Note: the PDK is modified. The flow below ran on IHP SG13G2 with a modified .lib file, in which the cells' delays, pin capacitances and power were randomly rescaled. The results are therefore not those of the original IHP SG13G2. The other PDK files (.lef, .gds, wire RC) are unchanged.

## config.mk

```make
export PLATFORM = ihp-sg13g2
export DESIGN_NAME = ins_boot_loader
export DESIGN_NICKNAME = d
export VERILOG_FILES = /design/src/rtl/ins_boot_loader.sv
export SDC_FILE = /design/constraint.sdc
export NUM_CORES = 1
export LEC_CHECK = 0
export ABC_AREA = 1
export BUFFER_PORTS_ARGS = -buffer_cell sg13g2_buf_2
export CORE_MARGIN = 20
export CORE_UTILIZATION = 30
export CTS_BUF_LIST = sg13g2_buf_4
export CTS_CLUSTER_DIAMETER = 30
export DETAILED_ROUTE_END_ITERATION = 16
export HOLD_SLACK_MARGIN = 0.1
export LIB_FILES = /design/modified/sg13g2_stdcell_typ_1p20V_25C.lib
export PLACE_DENSITY = 0.55
export REMOVE_ABC_BUFFERS = 1
export SLEW_MARGIN = 20
export SYNTH_ARGS = -nofsm -noshare
export SYNTH_HDL_FRONTEND = slang
export SYNTH_SLANG_ARGS = --single-unit
```

## constraint.sdc

```tcl
create_clock -name clock -period 2.4 [get_ports clock]
set_clock_uncertainty 0.2 [all_clocks]
set_input_delay 0.12 -clock clock [delete_from_list [all_inputs] [get_ports clock]]
set_output_delay 0.12 -clock clock [all_outputs]
set_load 0.01 [all_outputs]
```

## src/rtl/ins_boot_loader.sv

```systemverilog
// ins_boot_loader
// ---------------
// Streams a program image from a valid/ready word source into instruction
// memory. It then releases the core, times the core's run, and reports the
// run length in clock cycles.
//
// Ports
//   clock, reset_n        rising-edge clock, asynchronous active-low reset
//   load_start_in         one-cycle load request (honoured in IDLE/DONE only)
//   base_pc_in            first instruction address, sampled with the request
//   word_count_in         number of words to load, sampled with the request
//   word_valid_in/ready   word stream handshake, data on word_data_in
//   ins_wr_*_out          one-word-per-cycle instruction memory write port
//   initial_pc_out        latched base address for the core
//   core_run_out          core release/enable
//   end_signal_in         core completion level
//   busy_out              high while LOAD, SETTLE or RUN
//   done_out              one-cycle pulse when the run completes
//   error_out             sticky flag for a rejected load request
//   run_cycles_out        cycles spent in RUN (saturating)
//   dbg_state_out         current FSM state encoding
//
// Handshake: a word moves on every rising edge where word_valid_in and
// word_ready_out are both high. word_ready_out depends only on the state
// (high throughout LOAD), never on word_valid_in. The source may present
// or withdraw a word on any cycle.

module ins_boot_loader #(
    parameter int MAX_WORDS     = 256,
    parameter int SETTLE_CYCLES = 2,
    parameter int CNT_W         = 32
) (
    input  logic             clock,
    input  logic             reset_n,
    input  logic             load_start_in,
    input  logic [31:0]      base_pc_in,
    input  logic [15:0]      word_count_in,
    input  logic             word_valid_in,
    input  logic [31:0]      word_data_in,
    output logic             word_ready_out,
    output logic             ins_wr_en_out,
    output logic [31:0]      ins_wr_addr_out,
    output logic [31:0]      ins_wr_data_out,
    output logic [31:0]      initial_pc_out,
    output logic             core_run_out,
    input  logic             end_signal_in,
    output logic             busy_out,
    output logic             done_out,
    output logic             error_out,
    output logic [CNT_W-1:0] run_cycles_out,
    output logic [2:0]       dbg_state_out
);

    typedef enum logic [2:0] {
        S_IDLE   = 3'd0,
        S_LOAD   = 3'd1,
        S_SETTLE = 3'd2,
        S_RUN    = 3'd3,
        S_DONE   = 3'd4
    } state_t;

    localparam logic [15:0] MAX_W16 = MAX_WORDS[15:0];
    localparam int          SW      = (SETTLE_CYCLES < 1) ? 1 : $clog2(SETTLE_CYCLES + 1);
    localparam logic [SW-1:0] SETTLE_LAST = SETTLE_CYCLES[SW-1:0];

    state_t            r_state;
    state_t            w_next_state;

    logic [31:0]       r_base;
    logic [15:0]       r_count;
    logic [15:0]       r_index;
    logic [SW-1:0]     r_settle_cnt;
    logic [CNT_W-1:0]  r_run_cycles;
    logic              r_end_seen_low;
    logic              r_wr_en;
    logic [31:0]       r_wr_addr;
    logic [31:0]       r_wr_data;
    logic              r_core_run;
    logic              r_done;
    logic              r_error;

    logic              w_start_req;
    logic              w_count_bad;
    logic              w_start_ok;
    logic              w_xfer;
    logic              w_last_word;
    logic              w_settle_done;
    logic              w_complete;

    // Requests are only looked at while the loader is not busy.
    assign w_start_req   = load_start_in && (r_state == S_IDLE || r_state == S_DONE);
    assign w_count_bad   = (word_count_in == 16'd0) || (word_count_in > MAX_W16);
    assign w_start_ok    = w_start_req && !w_count_bad;
    assign w_xfer        = (r_state == S_LOAD) && word_valid_in;
    assign w_last_word   = w_xfer && (r_index == r_count - 16'd1);
    // The first SETTLE cycle carries the final write strobe. SETTLE therefore
    // lasts SETTLE_CYCLES more cycles after that one.
    assign w_settle_done = (r_state == S_SETTLE) && (r_settle_cnt == SETTLE_LAST);
    // Only a rising edge counts as completion. The level must first be seen
    // low during RUN.
    assign w_complete    = (r_state == S_RUN) && end_signal_in && r_end_seen_low;

    // State register
    always_ff @(posedge clock or negedge reset_n) begin
        if (!reset_n) begin
            r_state <= S_IDLE;
        end else begin
            r_state <= w_next_state;
        end
    end

    // Next-state logic
    always_comb begin
        w_next_state = r_state;
        case (r_state)
            S_IDLE, S_DONE: if (w_start_ok)    w_next_state = S_LOAD;
            S_LOAD:         if (w_last_word)   w_next_state = S_SETTLE;
            S_SETTLE:       if (w_settle_done) w_next_state = S_RUN;
            S_RUN:          if (w_complete)    w_next_state = S_DONE;
            default:                           w_next_state = S_IDLE;
        endcase
    end

    // State-decoded outputs
    always_comb begin
        word_ready_out = 1'b0;
        busy_out       = 1'b0;
        dbg_state_out  = r_state;
        case (r_state)
            S_LOAD: begin
                word_ready_out = 1'b1;
                busy_out       = 1'b1;
            end
            S_SETTLE, S_RUN: busy_out = 1'b1;
            default: ;
        endcase
    end

    // Datapath and registered outputs
    always_ff @(posedge clock or negedge reset_n) begin
        if (!reset_n) begin
            r_base         <= 32'd0;
            r_count        <= 16'd0;
            r_index        <= 16'd0;
            r_settle_cnt   <= '0;
            r_run_cycles   <= '0;
            r_end_seen_low <= 1'b0;
            r_wr_en        <= 1'b0;
            r_wr_addr      <= 32'd0;
            r_wr_data      <= 32'd0;
            r_core_run     <= 1'b0;
            r_done         <= 1'b0;
            r_error        <= 1'b0;
        end else begin
            r_wr_en <= w_xfer;
            r_done  <= w_complete;

            if (w_start_ok) begin
                r_base         <= base_pc_in;
                r_count        <= word_count_in;
                r_index        <= 16'd0;
                r_error        <= 1'b0;
                r_run_cycles   <= '0;
                r_end_seen_low <= 1'b0;
            end else if (w_start_req) begin
                r_error <= 1'b1;
            end

            if (w_xfer) begin
                // The address wraps modulo 2^32 by construction.
                r_wr_addr <= r_base + {16'd0, r_index};
                r_wr_data <= word_data_in;
                r_index   <= r_index + 16'd1;
            end

            if (r_state == S_SETTLE && !w_settle_done) begin
                r_settle_cnt <= r_settle_cnt + 1'b1;
            end else begin
                r_settle_cnt <= '0;
            end

            if (w_settle_done) begin
                r_core_run <= 1'b1;
            end else if (w_complete) begin
                r_core_run <= 1'b0;
            end

            if (r_state == S_RUN) begin
                if (r_run_cycles != {CNT_W{1'b1}}) begin
                    r_run_cycles <= r_run_cycles + 1'b1;
                end
                if (!end_signal_in) begin
                    r_end_seen_low <= 1'b1;
                end
            end
        end
    end

    assign ins_wr_en_out   = r_wr_en;
    assign ins_wr_addr_out = r_wr_addr;
    assign ins_wr_data_out = r_wr_data;
    assign initial_pc_out  = r_base;
    assign core_run_out    = r_core_run;
    assign done_out        = r_done;
    assign error_out       = r_error;
    assign run_cycles_out  = r_run_cycles;

endmodule

```

## ihp-sg13g2_excerpts/config.mk

```make
# Some lines of ihp-sg13g2/config.mk
# A value set with ?= is a default, which the design's own settings replace.
export DONT_USE_CELLS += \
sg13g2_lgcp_1 \
sg13g2_sighold \
sg13g2_slgcp_1 \
sg13g2_dfrbp_2
export MIN_ROUTING_LAYER    ?= Metal2
export MAX_ROUTING_LAYER    ?= Metal5
```

## ihp-sg13g2_excerpts/tech.lef

```lef
# Some lines of ihp-sg13g2/lef/sg13g2_tech.lef
LAYER Metal2
  TYPE ROUTING ;
  DIRECTION VERTICAL ;
  PITCH 0.48 ;
  WIDTH 0.20 ;
END Metal2
LAYER Metal3
  TYPE ROUTING ;
  DIRECTION HORIZONTAL ;
  PITCH 0.42 ;
  WIDTH 0.20 ;
END Metal3
LAYER Metal4
  TYPE ROUTING ;
  DIRECTION VERTICAL ;
  PITCH 0.48 ;
  WIDTH 0.20 ;
END Metal4
LAYER Metal5
  TYPE ROUTING ;
  DIRECTION HORIZONTAL ;
  PITCH 0.42 ;
  WIDTH 0.20 ;
END Metal5
# Some lines of ihp-sg13g2/lef/sg13g2_stdcell.lef
SITE CoreSite
  CLASS CORE ;
  SIZE 0.48 BY 3.78 ;
END CoreSite
```

## ihp-sg13g2_excerpts/setRC.tcl

```tcl
# Some lines of ihp-sg13g2/setRC.tcl
# kohm/um and pF/um, for estimates until the routed wires are extracted.
set_layer_rc -layer Metal2 -resistance 2.53519E-03 -capacitance 1.69121E-04
set_layer_rc -layer Metal3 -resistance 1.54329E-03 -capacitance 1.82832E-04
set_layer_rc -layer Metal4 -resistance 6.31424E-04 -capacitance 1.66454E-04
set_layer_rc -layer Metal5 -resistance 6.84051E-04 -capacitance 8.57431E-05
set_wire_rc -signal -resistance 2.07259E-03 -capacitance 1.73072E-04
set_wire_rc -clock -resistance 2.48603E-03 -capacitance 1.44812E-04
```

## ihp-sg13g2_excerpts/modified/cells.lib

```liberty
/* Modified .lib (not the original IHP SG13G2 values) */
/* Excerpt of the modified library that the flow read. It holds, for a selection of cell families,
   the type with the most instances after synthesis of the first run. Some cells of the worst setup
   path after layout of the first run are included. Delay tables are given for some arcs of that
   path, cut to the rows and columns near its slews and loads. Where several tables fit an arc's
   edges, the slowest sets its delay; tables that set no delay on this path are left out. Further
   tables are examples, with their first few index points only. Everything else is left out. */
/* /design/modified/sg13g2_stdcell_typ_1p20V_25C.lib (modified) */
library (sg13g2_stdcell_typ_1p20V_25C) {
  delay_model : table_lookup;
  capacitive_load_unit (1,pf);
  leakage_power_unit : "1pW";
  time_unit : "1ns";
  voltage_unit : "1V";
  input_threshold_pct_fall : 50;
  input_threshold_pct_rise : 50;
  nom_voltage : 1.2;
  output_threshold_pct_fall : 50;
  output_threshold_pct_rise : 50;
  slew_lower_threshold_pct_fall : 20;
  slew_lower_threshold_pct_rise : 20;
  slew_upper_threshold_pct_fall : 80;
  slew_upper_threshold_pct_rise : 80;
  power_lut_template (POWER_7x7ds1) {
    variable_1 : input_transition_time;
    variable_2 : total_output_net_capacitance;
  }
  lu_table_template (TIMING_DELAY_7x7ds1) {
    variable_1 : input_net_transition;
    variable_2 : total_output_net_capacitance;
  }
  power_lut_template (passive_POWER_7x1ds1) {
    variable_1 : input_transition_time;
  }
  cell (sg13g2_a21oi_1) {
    area : 9.072;
    cell_leakage_power : 45.7908;
    pin (Y) {
      direction : "output";
      function : "!((A1*A2)+B1)";
    }
    pin (A1) {
      direction : "input";
      capacitance : 0.00250155;
      rise_capacitance : 0.00247831;
      fall_capacitance : 0.00252479;
    }
    pin (A2) {
      direction : "input";
      capacitance : 0.00253108;
      rise_capacitance : 0.00256953;
      fall_capacitance : 0.00249262;
    }
    pin (B1) {
      direction : "input";
      capacitance : 0.00238898;
      rise_capacitance : 0.0024475;
      fall_capacitance : 0.00233047;
    }
  }
  cell (sg13g2_a22oi_1) {
    area : 10.8486;
    pin (Y) {
      direction : "output";
      function : "!((A1*A2)+(B1*B2))";
      timing () {
        related_pin : "B1";
        timing_sense : negative_unate;
        timing_type : combinational;
        when : "(A1 * !A2)";
        cell_rise (TIMING_DELAY_7x7ds1) {
          index_1 ("0.0186, 0.0966");
          index_2 ("0.001, 0.0234");
          values ( \
            "0.0741159, 0.246071", \
            "0.113872, 0.292795" \
          );
        }
      }
    }
    pin (A1) {
      direction : "input";
      capacitance : 0.002576;
      rise_capacitance : 0.00255687;
      fall_capacitance : 0.00259512;
    }
    pin (A2) {
      direction : "input";
      capacitance : 0.00256942;
      rise_capacitance : 0.00261206;
      fall_capacitance : 0.00252679;
    }
    pin (B1) {
      direction : "input";
      capacitance : 0.00252143;
      rise_capacitance : 0.00263529;
      fall_capacitance : 0.00240758;
    }
    pin (B2) {
      direction : "input";
      capacitance : 0.00250277;
      rise_capacitance : 0.0025554;
      fall_capacitance : 0.00245016;
    }
  }
  cell (sg13g2_buf_1) {
    area : 7.2576;
    cell_leakage_power : 67.2934;
    pin (X) {
      direction : "output";
      function : "A";
      timing () {
        related_pin : "A";
        timing_sense : positive_unate;
        timing_type : combinational;
        cell_rise (TIMING_DELAY_7x7ds1) {
          index_1 ("0.0186, 0.0966");
          index_2 ("0.001, 0.0234");
          values ( \
            "0.0765394, 0.177585", \
            "0.12778, 0.229811" \
          );
        }
      }
    }
    pin (A) {
      direction : "input";
      capacitance : 0.00172018;
      rise_capacitance : 0.00174247;
      fall_capacitance : 0.00169788;
    }
  }
  cell (sg13g2_dfrbpq_1) {
    area : 48.9888;
    cell_leakage_power : 285.889;
    pin (Q) {
      direction : "output";
      function : "IQ";
      timing () {
        related_pin : "CLK";
        timing_sense : non_unate;
        timing_type : rising_edge;
        cell_rise (TIMING_DELAY_7x7ds1) {
          index_1 ("0.0186, 0.0966");
          index_2 ("0.001, 0.0234, 0.039");
          values ( \
            "0.256352, 0.363352, 0.43439", \
            "0.317968, 0.425911, 0.49714" \
          );
        }
      }
    }
    pin (CLK) {
      direction : "input";
      capacitance : 0.00268659;
      rise_capacitance : 0.00288027;
      fall_capacitance : 0.00246063;
      internal_power () {
        rise_power (passive_POWER_7x1ds1) {
          index_1 ("0.0186, 0.0966");
          values ( \
            "0.0130352, 0.0125794" \
          );
        }
      }
    }
    pin (D) {
      direction : "input";
      capacitance : 0.00137703;
      rise_capacitance : 0.00136724;
      fall_capacitance : 0.00138683;
    }
    pin (RESET_B) {
      direction : "input";
      capacitance : 0.00493406;
      rise_capacitance : 0.00494369;
      fall_capacitance : 0.00492603;
    }
    ff (IQ,IQN) {
      clear : "RESET_B'";
      clocked_on : "CLK";
      next_state : "D";
    }
  }
  cell (sg13g2_inv_1) {
    area : 5.4432;
    cell_leakage_power : 34.6518;
    pin (Y) {
      direction : "output";
      function : "!(A)";
      timing () {
        related_pin : "A";
        timing_sense : negative_unate;
        timing_type : combinational;
        cell_fall (TIMING_DELAY_7x7ds1) {
          index_1 ("0.0186, 0.0966, 0.174");
          index_2 ("0.001, 0.0234, 0.039");
          values ( \
            "0.0206792, 0.0750341, 0.110872", \
            "0.0412716, 0.122564, 0.161701", \
            "0.0524231, 0.157971, 0.204019" \
          );
        }
      }
      internal_power () {
        related_pin : "A";
        rise_power (POWER_7x7ds1) {
          index_1 ("0.0186, 0.0966");
          index_2 ("0.001, 0.0234, 0.039");
          values ( \
            "0.001488, 0.00191348, 0.00190763", \
            "0.00148756, 0.00167663, 0.00175176" \
          );
        }
      }
    }
    pin (A) {
      direction : "input";
      capacitance : 0.00275275;
      rise_capacitance : 0.00280243;
      fall_capacitance : 0.00270308;
    }
  }
  cell (sg13g2_mux2_1) {
    area : 18.144;
    cell_leakage_power : 167.511;
    pin (X) {
      direction : "output";
      function : "(!S*A0)+(S*A1)";
      timing () {
        related_pin : "A0";
        timing_sense : positive_unate;
        timing_type : combinational;
        cell_rise (TIMING_DELAY_7x7ds1) {
          index_1 ("0.0186, 0.0966, 0.174");
          index_2 ("0.001, 0.0234");
          values ( \
            "0.0909821, 0.172309", \
            "0.13188, 0.213591", \
            "0.159711, 0.24245" \
          );
        }
      }
    }
    pin (A0) {
      direction : "input";
      capacitance : 0.00205761;
      rise_capacitance : 0.00208903;
      fall_capacitance : 0.00202618;
    }
    pin (A1) {
      direction : "input";
      capacitance : 0.00213461;
      rise_capacitance : 0.00216591;
      fall_capacitance : 0.00210332;
    }
    pin (S) {
      direction : "input";
      capacitance : 0.00373723;
      rise_capacitance : 0.00377148;
      fall_capacitance : 0.00370298;
    }
  }
  cell (sg13g2_nand2_1) {
    area : 7.2576;
    cell_leakage_power : 42.2477;
    pin (Y) {
      direction : "output";
      function : "!(A*B)";
    }
    pin (A) {
      direction : "input";
      capacitance : 0.00294365;
      rise_capacitance : 0.00298619;
      fall_capacitance : 0.0029011;
    }
    pin (B) {
      direction : "input";
      capacitance : 0.00303768;
      rise_capacitance : 0.00315795;
      fall_capacitance : 0.0029174;
    }
  }
  cell (sg13g2_nand2_2) {
    area : 10.8864;
    pin (Y) {
      direction : "output";
      function : "!(A*B)";
      timing () {
        related_pin : "A";
        timing_sense : negative_unate;
        timing_type : combinational;
        cell_fall (TIMING_DELAY_7x7ds1) {
          index_1 ("0.0186, 0.0966, 0.174, 0.3294");
          index_2 ("0.001, 0.0468");
          values ( \
            "0.0352539, 0.163178", \
            "0.0618035, 0.215754", \
            "0.0767834, 0.261421", \
            "0.0969461, 0.33327" \
          );
        }
      }
    }
    pin (A) {
      direction : "input";
      capacitance : 0.00570345;
      rise_capacitance : 0.0057979;
      fall_capacitance : 0.00560901;
    }
    pin (B) {
      direction : "input";
      capacitance : 0.00582739;
      rise_capacitance : 0.00607136;
      fall_capacitance : 0.00558343;
    }
  }
  cell (sg13g2_nor2_1) {
    area : 7.2576;
    cell_leakage_power : 64.6803;
    pin (Y) {
      direction : "output";
      function : "!(A+B)";
      internal_power () {
        related_pin : "B";
        rise_power (POWER_7x7ds1) {
          index_1 ("0.0186, 0.0966");
          index_2 ("0.001, 0.0234, 0.039");
          values ( \
            "0.00231879, 0.0027525, 0.0027551", \
            "0.0022322, 0.00248956, 0.00252643" \
          );
        }
      }
    }
    pin (A) {
      direction : "input";
      capacitance : 0.00243254;
      rise_capacitance : 0.00240974;
      fall_capacitance : 0.00245534;
    }
    pin (B) {
      direction : "input";
      capacitance : 0.00233525;
      rise_capacitance : 0.00239422;
      fall_capacitance : 0.00227627;
    }
  }
  cell (sg13g2_nor2b_2) {
    area : 12.7008;
    pin (Y) {
      direction : "output";
      function : "!(A+!B_N)";
      timing () {
        related_pin : "B_N";
        timing_sense : positive_unate;
        timing_type : combinational;
        cell_rise (TIMING_DELAY_7x7ds1) {
          index_1 ("0.0186, 0.0966, 0.174");
          index_2 ("0.001, 0.0468, 0.078");
          values ( \
            "0.0801284, 0.218262, 0.309856", \
            "0.118916, 0.25717, 0.349054", \
            "0.144667, 0.283729, 0.375578" \
          );
        }
      }
    }
    pin (A) {
      direction : "input";
      capacitance : 0.00453732;
      rise_capacitance : 0.00466238;
      fall_capacitance : 0.00441226;
    }
    pin (B_N) {
      direction : "input";
      capacitance : 0.00214438;
      rise_capacitance : 0.00218002;
      fall_capacitance : 0.00210874;
    }
  }
  cell (sg13g2_o21ai_1) {
    area : 9.072;
    cell_leakage_power : 50.656;
    pin (Y) {
      direction : "output";
      function : "!((A1+A2)*B1)";
      timing () {
        related_pin : "A1";
        timing_sense : negative_unate;
        timing_type : combinational;
        cell_rise (TIMING_DELAY_7x7ds1) {
          index_1 ("0.0186, 0.0966, 0.174");
          index_2 ("0.001, 0.0234");
          values ( \
            "0.0735256, 0.24599", \
            "0.104883, 0.281635", \
            "0.125272, 0.312142" \
          );
        }
      }
    }
    pin (A1) {
      direction : "input";
      capacitance : 0.0030344;
      rise_capacitance : 0.00311776;
      fall_capacitance : 0.00295103;
    }
    pin (A2) {
      direction : "input";
      capacitance : 0.00300654;
      rise_capacitance : 0.00317479;
      fall_capacitance : 0.00283829;
    }
    pin (B1) {
      direction : "input";
      capacitance : 0.00288867;
      rise_capacitance : 0.00296966;
      fall_capacitance : 0.00280768;
    }
  }
  cell (sg13g2_or2_1) {
    area : 9.072;
    cell_leakage_power : 70.0859;
    pin (X) {
      direction : "output";
      function : "(A+B)";
      timing () {
        related_pin : "A";
        timing_sense : positive_unate;
        timing_type : combinational;
        cell_rise (TIMING_DELAY_7x7ds1) {
          index_1 ("0.0186, 0.0966, 0.174");
          index_2 ("0.001, 0.0234");
          values ( \
            "0.069331, 0.150479", \
            "0.115042, 0.196834", \
            "0.144521, 0.227383" \
          );
        }
      }
    }
    pin (A) {
      direction : "input";
      capacitance : 0.00232062;
      rise_capacitance : 0.00231174;
      fall_capacitance : 0.0023295;
    }
    pin (B) {
      direction : "input";
      capacitance : 0.00215929;
      rise_capacitance : 0.00220802;
      fall_capacitance : 0.00211055;
    }
  }
  cell (sg13g2_xnor2_1) {
    area : 14.5152;
    cell_leakage_power : 111.017;
    pin (Y) {
      direction : "output";
      function : "!(A^B)";
      timing () {
        related_pin : "B";
        timing_sense : positive_unate;
        timing_type : combinational;
        when : "A";
        cell_rise (TIMING_DELAY_7x7ds1) {
          index_1 ("0.0186, 0.0966");
          index_2 ("0.001, 0.0234, 0.039");
          values ( \
            "0.0891742, 0.176714, 0.232792", \
            "0.131434, 0.220947, 0.277547" \
          );
        }
      }
    }
    pin (A) {
      direction : "input";
      capacitance : 0.004385;
      rise_capacitance : 0.00441088;
      fall_capacitance : 0.00435911;
    }
    pin (B) {
      direction : "input";
      capacitance : 0.00396888;
      rise_capacitance : 0.0039855;
      fall_capacitance : 0.00395227;
    }
  }
}
```

The following results are with the modified .lib, not the original.
### The excerpt's cells in the synthesized netlist of the first run

Cells by type
* nor2_1: count 217, area 1574.9 um2
* inv_1: count 189, area 1028.8 um2
* dfrbpq_1: count 170, area 8328.1 um2
* xnor2_1: count 61, area 885.4 um2
* a21oi_1: count 60, area 544.3 um2
* nand2_1: count 43, area 312.1 um2
* mux2_1: count 40, area 725.8 um2
* o21ai_1: count 37, area 335.7 um2
* a22oi_1: count 36, area 390.5 um2
* buf_1: count 32, area 232.2 um2
* nand2_2: count 8, area 87.1 um2
* or2_1: count 5, area 45.4 um2
* nor2b_2: count 4, area 50.8 um2
* types not in the excerpt (16): count 137, area 1496.9 um2
* all cells: count 1039, area 16037.9 um2

### Slew, load and delay along the final worst setup path of the first run

With extracted wires. A load is pins plus wire; the timer also models wire resistance, so a delay can differ from the table's value at that load.

* path kind: register to register
* clock arrival at the launching flip-flop: 0.6180 ns

Arcs
* dfrbpq_1: pins CLK->Q, edge in and out rise->rise, input wire delay 0.0000 ns, input transition 0.0794 ns, output load 0.0064 pF, cell delay 0.3301 ns, arrival at the output 0.9481 ns
* nand3_1: pins C->Y, edge in and out rise->fall, input wire delay 0.0000 ns, input transition 0.0597 ns, output load 0.0080 pF, cell delay 0.1449 ns, arrival at the output 1.0930 ns
* nor3_2: pins A->Y, edge in and out fall->rise, input wire delay 0.0001 ns, input transition 0.1162 ns, output load 0.0111 pF, cell delay 0.1474 ns, arrival at the output 1.2405 ns
* nand2_2: pins A->Y, edge in and out rise->fall, input wire delay 0.0002 ns, input transition 0.1080 ns, output load 0.0090 pF, cell delay 0.0917 ns, arrival at the output 1.3323 ns
* nor3_2: pins C->Y, edge in and out fall->rise, input wire delay 0.0001 ns, input transition 0.0666 ns, output load 0.0071 pF, cell delay 0.0906 ns, arrival at the output 1.4230 ns
* nor2b_2: pins B_N->Y, edge in and out rise->rise, input wire delay 0.0001 ns, input transition 0.0873 ns, output load 0.0096 pF, cell delay 0.1403 ns, arrival at the output 1.5634 ns
* nand2_2: pins A->Y, edge in and out rise->fall, input wire delay 0.0001 ns, input transition 0.0622 ns, output load 0.0073 pF, cell delay 0.0698 ns, arrival at the output 1.6333 ns
* nor2_2: pins B->Y, edge in and out fall->rise, input wire delay 0.0000 ns, input transition 0.0565 ns, output load 0.0123 pF, cell delay 0.0802 ns, arrival at the output 1.7135 ns
* buf_1: pins A->X, edge in and out rise->rise, input wire delay 0.0001 ns, input transition 0.0726 ns, output load 0.0082 pF, cell delay 0.1446 ns, arrival at the output 1.8582 ns
* buf_1: pins A->X, edge in and out rise->rise, input wire delay 0.0001 ns, input transition 0.0670 ns, output load 0.0054 pF, cell delay 0.1282 ns, arrival at the output 1.9865 ns
* buf_1: pins A->X, edge in and out rise->rise, input wire delay 0.0001 ns, input transition 0.0504 ns, output load 0.0070 pF, cell delay 0.1247 ns, arrival at the output 2.1112 ns
* buf_1: pins A->X, edge in and out rise->rise, input wire delay 0.0001 ns, input transition 0.0590 ns, output load 0.0067 pF, cell delay 0.1287 ns, arrival at the output 2.2401 ns
* buf_1: pins A->X, edge in and out rise->rise, input wire delay 0.0001 ns, input transition 0.0574 ns, output load 0.0042 pF, cell delay 0.1168 ns, arrival at the output 2.3569 ns
* buf_1: pins A->X, edge in and out rise->rise, input wire delay 0.0000 ns, input transition 0.0436 ns, output load 0.0032 pF, cell delay 0.1029 ns, arrival at the output 2.4598 ns
* buf_1: pins A->X, edge in and out rise->rise, input wire delay 0.0000 ns, input transition 0.0368 ns, output load 0.0025 pF, cell delay 0.0953 ns, arrival at the output 2.5551 ns
* buf_1: pins A->X, edge in and out rise->rise, input wire delay 0.0000 ns, input transition 0.0325 ns, output load 0.0056 pF, cell delay 0.1066 ns, arrival at the output 2.6617 ns
* xnor2_1: pins B->Y, edge in and out rise->rise, input wire delay 0.0001 ns, input transition 0.0501 ns, output load 0.0035 pF, cell delay 0.1159 ns, arrival at the output 2.7777 ns
* inv_1: pins A->Y, edge in and out rise->fall, input wire delay 0.0000 ns, input transition 0.0821 ns, output load 0.0033 pF, cell delay 0.0453 ns, arrival at the output 2.8231 ns
* a22oi_1: pins B1->Y, edge in and out fall->rise, input wire delay 0.0000 ns, input transition 0.0294 ns, output load 0.0030 pF, cell delay 0.0950 ns, arrival at the output 2.9181 ns

* data arrival time: 2.9181 ns
* required time: 2.5975 ns
* setup slack: -0.3207 ns

The following results are with the modified .lib, not the original.
==> impl_metrics.yaml, run 1 <==
cells_and_area:
  postLayoutCellArea_um2: 23500
  layout_commonest_cell: "buf_2"
  final_layout_size_suffix_gt1_frac: 0.270
  most-common-layout-cells: "buf_2, buf_1, nor2_1, inv_1, dfrbpq_1"
  fin_nets: 1770
  antenna_cells: 0
  syn_to_final_growth_pct: 46.4
routing:
  via_count: 8511
  number_of_drc_violations_after_detailed_routing: 0
  drt-wirelength-per-cell_um: 23.7
  drt_first_pass_iters: 4
  drc_violation_total_after_the_first_tritonroute_iteration: 284
  post_drt_via_cell_ratio: 5.03
  postRouteAntennaNets: 0
  wl_um: 40100
floorplanning:
  placeableCoreArea_um2: 52400
  floorplan.die.width_um: 271
  core.rowCount: 60
  floorplan.tapcells: 0
  area_of_the_die_um2: 73600
  ios: 222
  start_util: 0.306
  fp.dieH_um: 271
grt:
  grt_antenna_before_repair: 0
  grt_usage: 0.0691
  grt_first_pass_wirelength_um: 59600
  maximum_number_of_pins_on_one_net_before_global_route_repair: 17
  via_count_of_the_first_global_routing_pass: 8780
  global_route.overflow_total: 0
timing:
  fin_crit_sh: 1.13
  worst_hold_slack_ps: 158
  grt_setup_unrepaired: "true"
  max_clock_freq_mhz: 368
  setup_violations: 50
  worst_slew_margin_rel: 0.850
  hold_violations: 0
  timing_max_transition_violations_final: 0
  period_needed_ps: 2720
  layout_setup_ws_ps: -321
  actual_slew_at_the_worst_max_slew_pin_ps: 376
  number_of_max_fanout_violations_in_the_final_report: 1
setup_path:
  regToRegEndpoint: "run_cycles_out[11]"
  end_kind: "register"
  cp_num_buf_inv: 9
  critPathCapture: "run_cycles_out[11]"
  crit_fanout: 2
  worstPathArrival_ps: 2920
  critical_path.most_common_cell: "buf_1"
  critPathMaxStageDelay_ps: 330
  critical_path_depth: 18
  required_ps: 2600
  worst-r2r-cell-count: 18
  worstReg2RegStart: "run_cycles_out[2]"
  critPathSlowestCell: "dfrbpq_1"
  critical_path.cell_chain: "nand3_1, nor3_2, nand2_2, nor3_2, nor2b_2, nand2_2, nor2_2, buf_1, buf_1, buf_1, buf_1, buf_1, buf_1, buf_1, buf_1, xnor2_1, inv_1, a22oi_1"
  path_delay_family: "buffers and inverters"
  setup.worst_path.class: "reg2reg"
  setup.reg_to_reg.worst_slack_ps: -320
  critical_path.startpoint: "run_cycles_out[2]"
  start_kind: "register"
placed_design:
  gp_congestion: 0.511
  placement.cell_area_um2: 19200
  post-dp-hpwl_um: 29000
  numPortBuffers: 221
logic_synthesis:
  ys_seq_elements: 170
  syn_avg_cell_area_um2: 15.4
  syn-cell-area_um2: 16000
  ys.warnings.count: 1
  yosys.cell_types.count: 29
  syn_inst: 1039
  yosysSeqAreaShare: 0.519
clocking:
  tritoncts.num_buffers: 49
  cts-root-buf: "buf_4"
  clock_sinks: 170
  clock_tree_from_tritoncts: "built"
  cts_max_level: 5
  clk_pin_slew_worst_paths_ps: 80
  clock_tree.buffer_depth: 3
  clk-insertion-delay-late_ps: 630
power:
  power.density_cell_area_nw_per_um2: 462
  p_leak_uw: 1.33
  peakVddDrop_v: 0.00372
outcome:
  outcome: "complete, but fails checks"
  failed_checks: "fanout limit, setup timing"
worst_hold_path:
  holdCritPathClass: "in2reg"
run:
  max-cap-violations: 0
[synthesized netlist by cell type]
| cell | count | area [um2] |
|---|---|---|
| a21o_1 | 5 | 63.5 |
| a21oi_1 | 60 | 544 |
| a21oi_2 | 4 | 58.1 |
| a22oi_1 | 36 | 391 |
| buf_1 | 32 | 232 |
| buf_2 | 1 | 9.07 |
| buf_4 | 1 | 14.5 |
| buf_8 | 5 | 118 |
| dfrbpq_1 | 170 | 8330 |
| inv_1 | 189 | 1030 |
| inv_2 | 1 | 7.26 |
| mux2_1 | 40 | 726 |
| nand2_1 | 43 | 312 |
| nand2_2 | 8 | 87.1 |
| nand2b_1 | 3 | 27.2 |
| nand3_1 | 11 | 99.8 |
| nand4_1 | 7 | 76.2 |
| nor2_1 | 217 | 1570 |
| nor2_2 | 5 | 54.4 |
| nor2b_1 | 38 | 345 |
| nor2b_2 | 4 | 50.8 |
| nor3_1 | 36 | 327 |
| nor3_2 | 8 | 131 |
| nor4_1 | 4 | 43.5 |
| nor4_2 | 1 | 21.8 |
| o21ai_1 | 37 | 336 |
| or2_1 | 5 | 45.4 |
| xnor2_1 | 61 | 885 |
| xor2_1 | 7 | 102 |
[cell type report]
class | count | area (um2)
Timing Repair Buffer | 634 | 6520
Inverter | 190 | 1060
Multi-Input combinational cell | 640 | 6700
Fill cell | 3165 | 28900
Sequential cell | 170 | 8340
Clock buffer | 59 | 856
[flip-flops by register name, indices dropped and copies added, names as in the netlist, 2 cells and up]
signal / cells
r_index: 16
initial_pc_out: 32
ins_wr_addr_out: 32
run_cycles_out: 32
ins_wr_data_out: 32
r_count: 16
r_settle_cnt: 2
dbg_state_out: 3
[layer usage]
| metal | wire (um) | global-route usage | vias to the layer above |
|---|---|---|---|
| Metal1 | - | - | 4704 |
| Metal2 | 21700 | 0.169 | 3705 |
| Metal3 | 17600 | 0.111 | 102 |
| Metal4 | 845 | 0.00206 | 0 |
| Metal5 | 0 | 0 | - |
[worst register-to-register path: cells and delay by family (launching register included)]
kind / cells / stage delay, ps
AND/OR/NAND/NOR: 7 / 760
flip-flops: 1 / 330
buffers and inverters: 9 / 1000
AO/OA/AOI/OAI: 1 / 100
XOR/XNOR: 1 / 120
[kinds of logic after synthesis]
kind of cell / count (synthesis) / synth area share
AO/OA/AOI/OAI: 142 / 0.0868
buffers and inverters: 229 / 0.0879
AND/OR/NAND/NOR: 390 / 0.199
XOR/XNOR: 68 / 0.0615
flip-flops: 170 / 0.519
multiplexers: 40 / 0.0453
[through the flow]
step	setup slack, ps	utilization	instances	setup TNS, ps	power [uW]
floorplan	-1790	-	1000	-138050	7950
global placement	-271	0.366	1423	-12770	9050
detailed placement	-336	0.366	1423	-14570	9100
CTS	-198	0.433	1651	-6610	10800
global route	-529	0.448	1693	-20430	11600
finish	-321	0.448	1693	-9290	10900
[power breakdown]
| part | switching [uW] | internal [uW] |
|---|---|---|
| clock | 709 | 626 |
| sequential | 297 | 5720 |
| combinational | 1840 | 1660 |
| total | 2850 | 8010 |
[repair_timing]
action                     4_1_cts  5_1_grt
gates resized for setup         70       64
hold buffers                   115       27
pin swaps                       20       32
gates cloned                     0        0
setup endpoints to repair      108      112
hold endpoints to repair        99       27
setup buffers                   58       27
[worst min-delay path by stage]
stage	from	endpoint	slack, ps	cells after the start
2_1_floorplan	end_signal_in	done_out	60	2
3_3_place_gp	base_pc_in[24]	initial_pc_out[24]	170	3
3_5_place_dp	base_pc_in[19]	initial_pc_out[19]	170	3
4_1_cts	word_data_in[23]	ins_wr_data_out[23]	100	3
5_1_grt	word_data_in[15]	ins_wr_data_out[15]	70	3
6_report	base_pc_in[2]	initial_pc_out[2]	160	4
Note: power is estimated with default switching activity, not from simulation.
==> run 2, diff against run 1 <==
==> constraint.sdc (replaced) <==
create_clock -name clock -period 2.3 [get_ports clock]
set_clock_uncertainty 0.2 [all_clocks]
set_input_delay 0.115 -clock clock [delete_from_list [all_inputs] [get_ports clock]]
set_output_delay 0.115 -clock clock [all_outputs]
set_load 0.05 [all_outputs]
The following results are with the modified .lib, not the original.
==> run 2 against run 1 <==
Effect of this change:
- the flow still finishes with violations (fanout limit, setup timing)
- largest cell class unchanged
- via count up 2.0%
- clock-buffer cell count unchanged
- wire length up 1.2%
- sequential power up 4.0%
- register-to-register slack about the same
- cell count up 1.1%
- hold slack worse by 11 ps
- fmax up 3.8%
- critical endpoint is now run_cycles_out[31]
- highest routed layer unchanged
- critical path depth up 2
- non-clock buffer count up 18
- die area unchanged
==> impl_metrics.yaml, run 2 (synthesis gave the netlist of run 1 again) <==
clocking:
  clock_tree_from_tritoncts: "built"
  cts_max_level: 5
  clock_tree.buffer_depth: 3
  clock_sinks: 170
  cts-root-buf: "buf_4"
  tritoncts.num_buffers: 49
  clk_pin_slew_worst_paths_ps: 90
  clk-insertion-delay-late_ps: 630
cells_and_area:
  syn_to_final_growth_pct: 48.9
  fin_nets: 1788
  multi_input_area_um2: 6730
  final_layout_size_suffix_gt1_frac: 0.275
  antenna_cells: 0
  most-common-layout-cells: "buf_2, buf_1, nor2_1, inv_1, dfrbpq_1"
  postLayoutCellArea_um2: 23900
  seq_area_um2: 8340
  layoutNonFillerInstCount: 1711
  fillCellCount: 3138
  layout_commonest_cell: "buf_2"
timing:
  timing.setup.tns_ps: -13230
  hold_violations: 0
  layout_setup_ws_ps: -321
  actual_slew_at_the_worst_max_slew_pin_ps: 372
  number_of_max_fanout_violations_in_the_final_report: 1
  worst_slew_margin_rel: 0.852
  fin_crit_sh: 1.14
  max_clock_freq_mhz: 382
  grt_setup_unrepaired: "true"
  timing_max_transition_violations_final: 0
  setup_violations: 52
  worst_hold_slack_ps: 146
  period_needed_ps: 2620
grt:
  global_route.overflow_total: 0
  grt_util_metal2: 0.173
  grt.metal3_usage: 0.114
  grt_first_pass_wirelength_um: 61000
  via_count_of_the_first_global_routing_pass: 9088
  maximum_number_of_pins_on_one_net_before_global_route_repair: 17
  gr-max-usage-layer: "Metal2"
  grt_usage: 0.0706
  grt_antenna_before_repair: 0
  global_route.usage.metal4: 0.00153
placed_design:
  numPortBuffers: 221
  placement.setup.worst_slack_ps: -454
  gp_congestion: 0.512
  placed_instances: 1450
  placement.cell_area_um2: 19400
  post-dp-hpwl_um: 29300
routing:
  number_of_drc_violations_after_detailed_routing: 0
  drt_first_pass_iters: 4
  drt-wirelength-per-cell_um: 23.7
  via_count: 8678
  post_drt_via_cell_ratio: 5.07
  postRouteAntennaNets: 0
  wl_um: 40600
  drc_violation_total_after_the_first_tritonroute_iteration: 323
setup_path:
  start_kind: "register"
  worstPathArrival_ps: 2830
  critical_path.most_common_cell: "nand2_2"
  critical_path.cell_chain: "nand3_1, nor3_2, nand2_2, nor3_2, nor2b_2, nand2_2, nor2_2, nand2_2, nor2_2, nand2_2, nor3_2, nor2b_2, nand2_2, nor2_2, nand2_2, buf_1, nor2_1, xnor2_1, inv_1, a22oi_1"
  setup.worst_path.class: "reg2reg"
  required_ps: 2510
  critPathMaxStageDelay_ps: 340
  crit_fanout: 4
  critPathSlowestCell: "dfrbpq_1"
  end_kind: "register"
floorplanning:
  fp.dieH_um: 271
  floorplan.die.width_um: 271
  ios: 222
  floorplan.tapcells: 0
  placeableCoreArea_um2: 52400
  core.rowCount: 60
  area_of_the_die_um2: 73600
  start_util: 0.306
power:
  p_seq_frac: 0.499
  power.density_cell_area_nw_per_um2: 526
  comb_power_share: 0.388
  p_int_uw: 8450
  power.switching_uw: 4110
  peakVddDrop_v: 0.00632
  pwr-share-clk: 0.113
  p_leak_uw: 1.32
  netSwitchingFraction: 0.327
worst_hold_path:
  holdCritPathClass: "in2reg"
outcome:
  failed_checks: "fanout limit, setup timing"
  outcome: "complete, but fails checks"
run:
  max-cap-violations: 0
## run 2: cell types whose count changed in the layout (fill, tap and decap cells not counted), sizes merged
cell | previous run | this run
dlygate4sd3 | 142 | 138
buf | 551 | 573
## run 2: per-layer routing
layer / vias to the layer above / part of all wire / wire (um)
Metal3: 104 / 0.44 / 18000
Metal5: - / 0 / 0
Metal1: 4742 / - / -
Metal2: 3832 / 0.54 / 21800
Metal4: 0 / 0.020 / 803
## run 2: cell type report
cell class / count / area share
Sequential cell: 170 / 0.349
Timing Repair Buffer: 652 / 0.288
Multi-Input combinational cell: 640 / 0.282
Inverter: 190 / 0.0450
Clock buffer: 59 / 0.0359
## run 2: per-stage QoR
| step | power (uW) | util |
|---|---|---|
| floorplan | 9380 | - |
| global placement | 10600 | 0.370 |
| detailed placement | 10600 | 0.370 |
| CTS | 12400 | 0.434 |
| global route | 13300 | 0.456 |
| finish | 12600 | 0.456 |
## run 2: power groups by stage
| stage | clock network [uW] | registers [uW] | logic [uW] |
|---|---|---|---|
| after floorplan | 0 | 7530 | 1850 |
| after global placement | 0 | 6320 | 4240 |
| after detailed placement | 0 | 6350 | 4280 |
| after CTS | 1480 | 6250 | 4650 |
| after global routing | 1620 | 6330 | 5370 |
| final | 1420 | 6260 | 4870 |
## run 2: critical path: cells and delay by family, from the launching register on
family          cells  cell delay [ps]
buf+inv             2              190
compound gates      1               80
xor+xnor            1              120
flops               1              340
simple gates       16             1470
## run 2: worst paths after layout
| kind | startpoint | endpoint | slack [ps] | cells past startpoint |
|---|---|---|---|---|
| worst min-delay path | base_pc_in[0] | initial_pc_out[0] | 150 | 3 |
| worst max-delay path | run_cycles_out[1] | run_cycles_out[31] | -320 | 20 |
| min in group asynchronous | reset_n | run_cycles_out[24] | 500 | 3 |
| worst max register to register | run_cycles_out[1] | run_cycles_out[31] | -320 | 20 |
| max in group asynchronous | reset_n | ins_wr_addr_out[6] | 610 | 5 |
| worst min register to register | r_count[15] | r_count[15] | 240 | 1 |
## run 2: timing repair
| action | in CTS | in global routing |
|---|---|---|
| endpoints found under the hold margin | 99 | 22 |
| resized for setup | 61 | 117 |
| endpoints found under the setup margin | 145 | 128 |
| setup buffers | 44 | 34 |
| hold buffers | 116 | 22 |
| pin swaps | 20 | 29 |
==> run 3, diff against run 2 <==
--- a/config.mk
+++ b/config.mk
@@ -10,11 +10,10 @@
 export CORE_MARGIN = 20
 export CORE_UTILIZATION = 30
 export CTS_BUF_LIST = sg13g2_buf_4
-export CTS_CLUSTER_DIAMETER = 30
+export CTS_CLUSTER_DIAMETER = 60
 export DETAILED_ROUTE_END_ITERATION = 16
 export HOLD_SLACK_MARGIN = 0.1
 export LIB_FILES = /design/modified/sg13g2_stdcell_typ_1p20V_25C.lib
-export PLACE_DENSITY = 0.55
 export REMOVE_ABC_BUFFERS = 1
 export SLEW_MARGIN = 20
 export SYNTH_ARGS = -nofsm -noshare
==> constraint.sdc (replaced) <==
create_clock -name clock -period 2.3 [get_ports clock]
set_clock_uncertainty 0.2 [all_clocks]
set_input_delay 0.115 -clock clock [delete_from_list [all_inputs] [get_ports clock]]
set_output_delay 0.115 -clock clock [all_outputs]
set_load 0.01 [all_outputs]
The following results are with the modified .lib, not the original.
==> run 3 against run 2 <==
Effect of this change:
- fmax down 5.8%
- critical path depth unchanged
- global-route usage about the same
- largest power group unchanged
- cell count grew 0.53%
- cell area is 4.1% higher
- sequential share of layout area fell by 1.4 points
- wire length grew 4.8%
- critical endpoint unchanged
- critical path type unchanged
- the run still ends with fanout limit, setup timing unresolved
- first-iteration DRC count is 29% higher
==> impl_metrics.yaml, run 3 (synthesis gave the netlist of run 1 again) <==
setup_path:
  end_kind: "register"
  critPathMaxStageDelay_ps: 320
  path_delay_family: "simple AND/OR/NAND/NOR gates"
  worstPathArrival_ps: 2980
  worst-r2r-cell-count: 20
  setup.worst_path.class: "reg2reg"
  cp_num_buf_inv: 2
  required_ps: 2500
  start_kind: "register"
  critical_path.cell_chain: "nand3_1, nor3_2, nand2_2, nor3_2, nor2b_2, nand2_2, nor2_2, nand2_2, nor2_2, nand2_2, nor3_2, nor2b_2, nand2_2, nor2_2, nand2_2, buf_8, nor2_2, xnor2_1, inv_1, a22oi_1"
  critPathSlowestCell: "dfrbpq_1"
  critical_path.most_common_cell: "nand2_2"
  critical_path_depth: 20
  crit_fanout: 3
floorplanning:
  area_of_the_die_um2: 73600
  placeableCoreArea_um2: 52400
  ios: 222
  fp.dieH_um: 271
  floorplan.tapcells: 0
  start_util: 0.306
  core.rowCount: 60
  floorplan.die.width_um: 271
power:
  pwr-share-clk: 0.120
  peakVddDrop_v: 0.00780
  comb_power_share: 0.339
  power.switching_uw: 3080
  p_seq_frac: 0.541
  p_leak_uw: 1.30
  netSwitchingFraction: 0.266
  power.density_cell_area_nw_per_um2: 466
  p_int_uw: 8500
routing:
  number_of_drc_violations_after_detailed_routing: 0
  drc_violation_total_after_the_first_tritonroute_iteration: 417
  wl_um: 42600
  postRouteAntennaNets: 0
  drt-wirelength-per-cell_um: 24.7
  via_count: 8972
  post_drt_via_cell_ratio: 5.22
  drt_first_pass_iters: 5
grt:
  maximum_number_of_pins_on_one_net_before_global_route_repair: 17
  grt_antenna_before_repair: 0
  via_count_of_the_first_global_routing_pass: 8883
  global_route.overflow_total: 0
  grt_util_metal2: 0.178
  global_route.usage.metal4: 0.00518
  grt.metal3_usage: 0.107
  gr-max-usage-layer: "Metal2"
  grt_usage: 0.0705
  grt_first_pass_wirelength_um: 60700
cells_and_area:
  antenna_cells: 0
  most-common-layout-cells: "buf_2, buf_1, inv_1, dfrbpq_1, nor2_1"
  final_layout_size_suffix_gt1_frac: 0.317
  layoutNonFillerInstCount: 1720
  fillCellCount: 3007
  final_util: 0.475
  syn_to_final_growth_pct: 55.0
  layout_commonest_cell: "buf_2"
  fin_nets: 1797
timing:
  fin_crit_sh: 1.21
  max_clock_freq_mhz: 359
  setup_violations: 112
  actual_slew_at_the_worst_max_slew_pin_ps: 381
  worst_slew_margin_rel: 0.848
  worst_hold_slack_ps: 159
  hold_violations: 0
  number_of_max_fanout_violations_in_the_final_report: 1
  layout_setup_ws_ps: -483
  timing_max_transition_violations_final: 0
  period_needed_ps: 2780
  grt_setup_unrepaired: "true"
placed_design:
  gp_congestion: 0.519
  numPortBuffers: 221
  placed_instances: 1440
  post-dp-hpwl_um: 29300
clocking:
  cts_max_level: 5
  clk_pin_slew_worst_paths_ps: 70
  tritoncts.num_buffers: 49
  clock_tree_from_tritoncts: "built"
  clock_tree.buffer_depth: 3
  clock_sinks: 170
  cts-root-buf: "buf_4"
  clk-insertion-delay-late_ps: 620
worst_hold_path:
  min_delay_path_depth: 3
  holdCritPathClass: "in2reg"
outcome:
  outcome: "complete, but fails checks"
  failed_checks: "fanout limit, setup timing"
run:
  max-cap-violations: 0
[run 3: worst paths after layout]
check,slack [ps],endpoint,start
setup / recovery,-480,run_cycles_out[31],run_cycles_out[2]
hold / removal,160,ins_wr_data_out[14],word_data_in[14]
setup reg to reg,-480,run_cycles_out[31],run_cycles_out[2]
hold reg to reg,240,r_count[15],r_count[15]
max in group asynchronous,550,initial_pc_out[6],reset_n
min in group asynchronous,400,initial_pc_out[27],reset_n
[run 3: repair_timing]
item,4_1_cts,5_1_grt
setup buffers,65,36
hold buffers,97,44
setup endpoints to repair,144,146
hold endpoints to repair,95,44
resized for setup,74,213
pin swaps,20,37
[run 3: worst register-to-register path, delay by kind of cell (launching register included)]
kind,cells,stage delay [ps]
and+or+nand+nor,16,1600
DFF,1,320
buffers and inverters,2,220
xor gates and xnor gates,1,120
AOI/OAI and AO/OA,1,110
[run 3: power by group through the flow]
stage | Combinational (uW) | Clock, uW | Sequential (uW)
6_report | 3920 | 1390 | 6270
5_1_grt | 4380 | 1580 | 6320
4_1_cts | 3520 | 1440 | 6250
3_5_place_dp | 3160 | 0 | 6340
3_3_place_gp | 3120 | 0 | 6330
2_1_floorplan | 1810 | 0 | 6490
[run 3: layout make-up]
cell class              instances  area [um2]  share of cell area
multi-input cells             640        6980               0.281
repair buffers                661        7600               0.306
clock buffers                  59         856              0.0344
inverters                     190        1090              0.0436
flip-flops and latches        170        8340               0.336
[run 3: per-layer routing]
layer | vias up | routed length [um]
Metal5 | - | 0
Metal3 | 207 | 17400
Metal1 | 4757 | -
Metal2 | 4008 | 23200
Metal4 | 0 | 1900
[run 3: metrics by stage]
step	instance area, um2	power, uW	TNS (ps)	setup WS [ps]
floorplan	15700	8300	-154420	-1890
global placement	19300	9450	-21970	-361
detailed placement	19300	9500	-28480	-444
CTS	22600	11200	-15050	-334
global route	24900	12300	-51960	-693
finish	24900	11600	-25430	-483
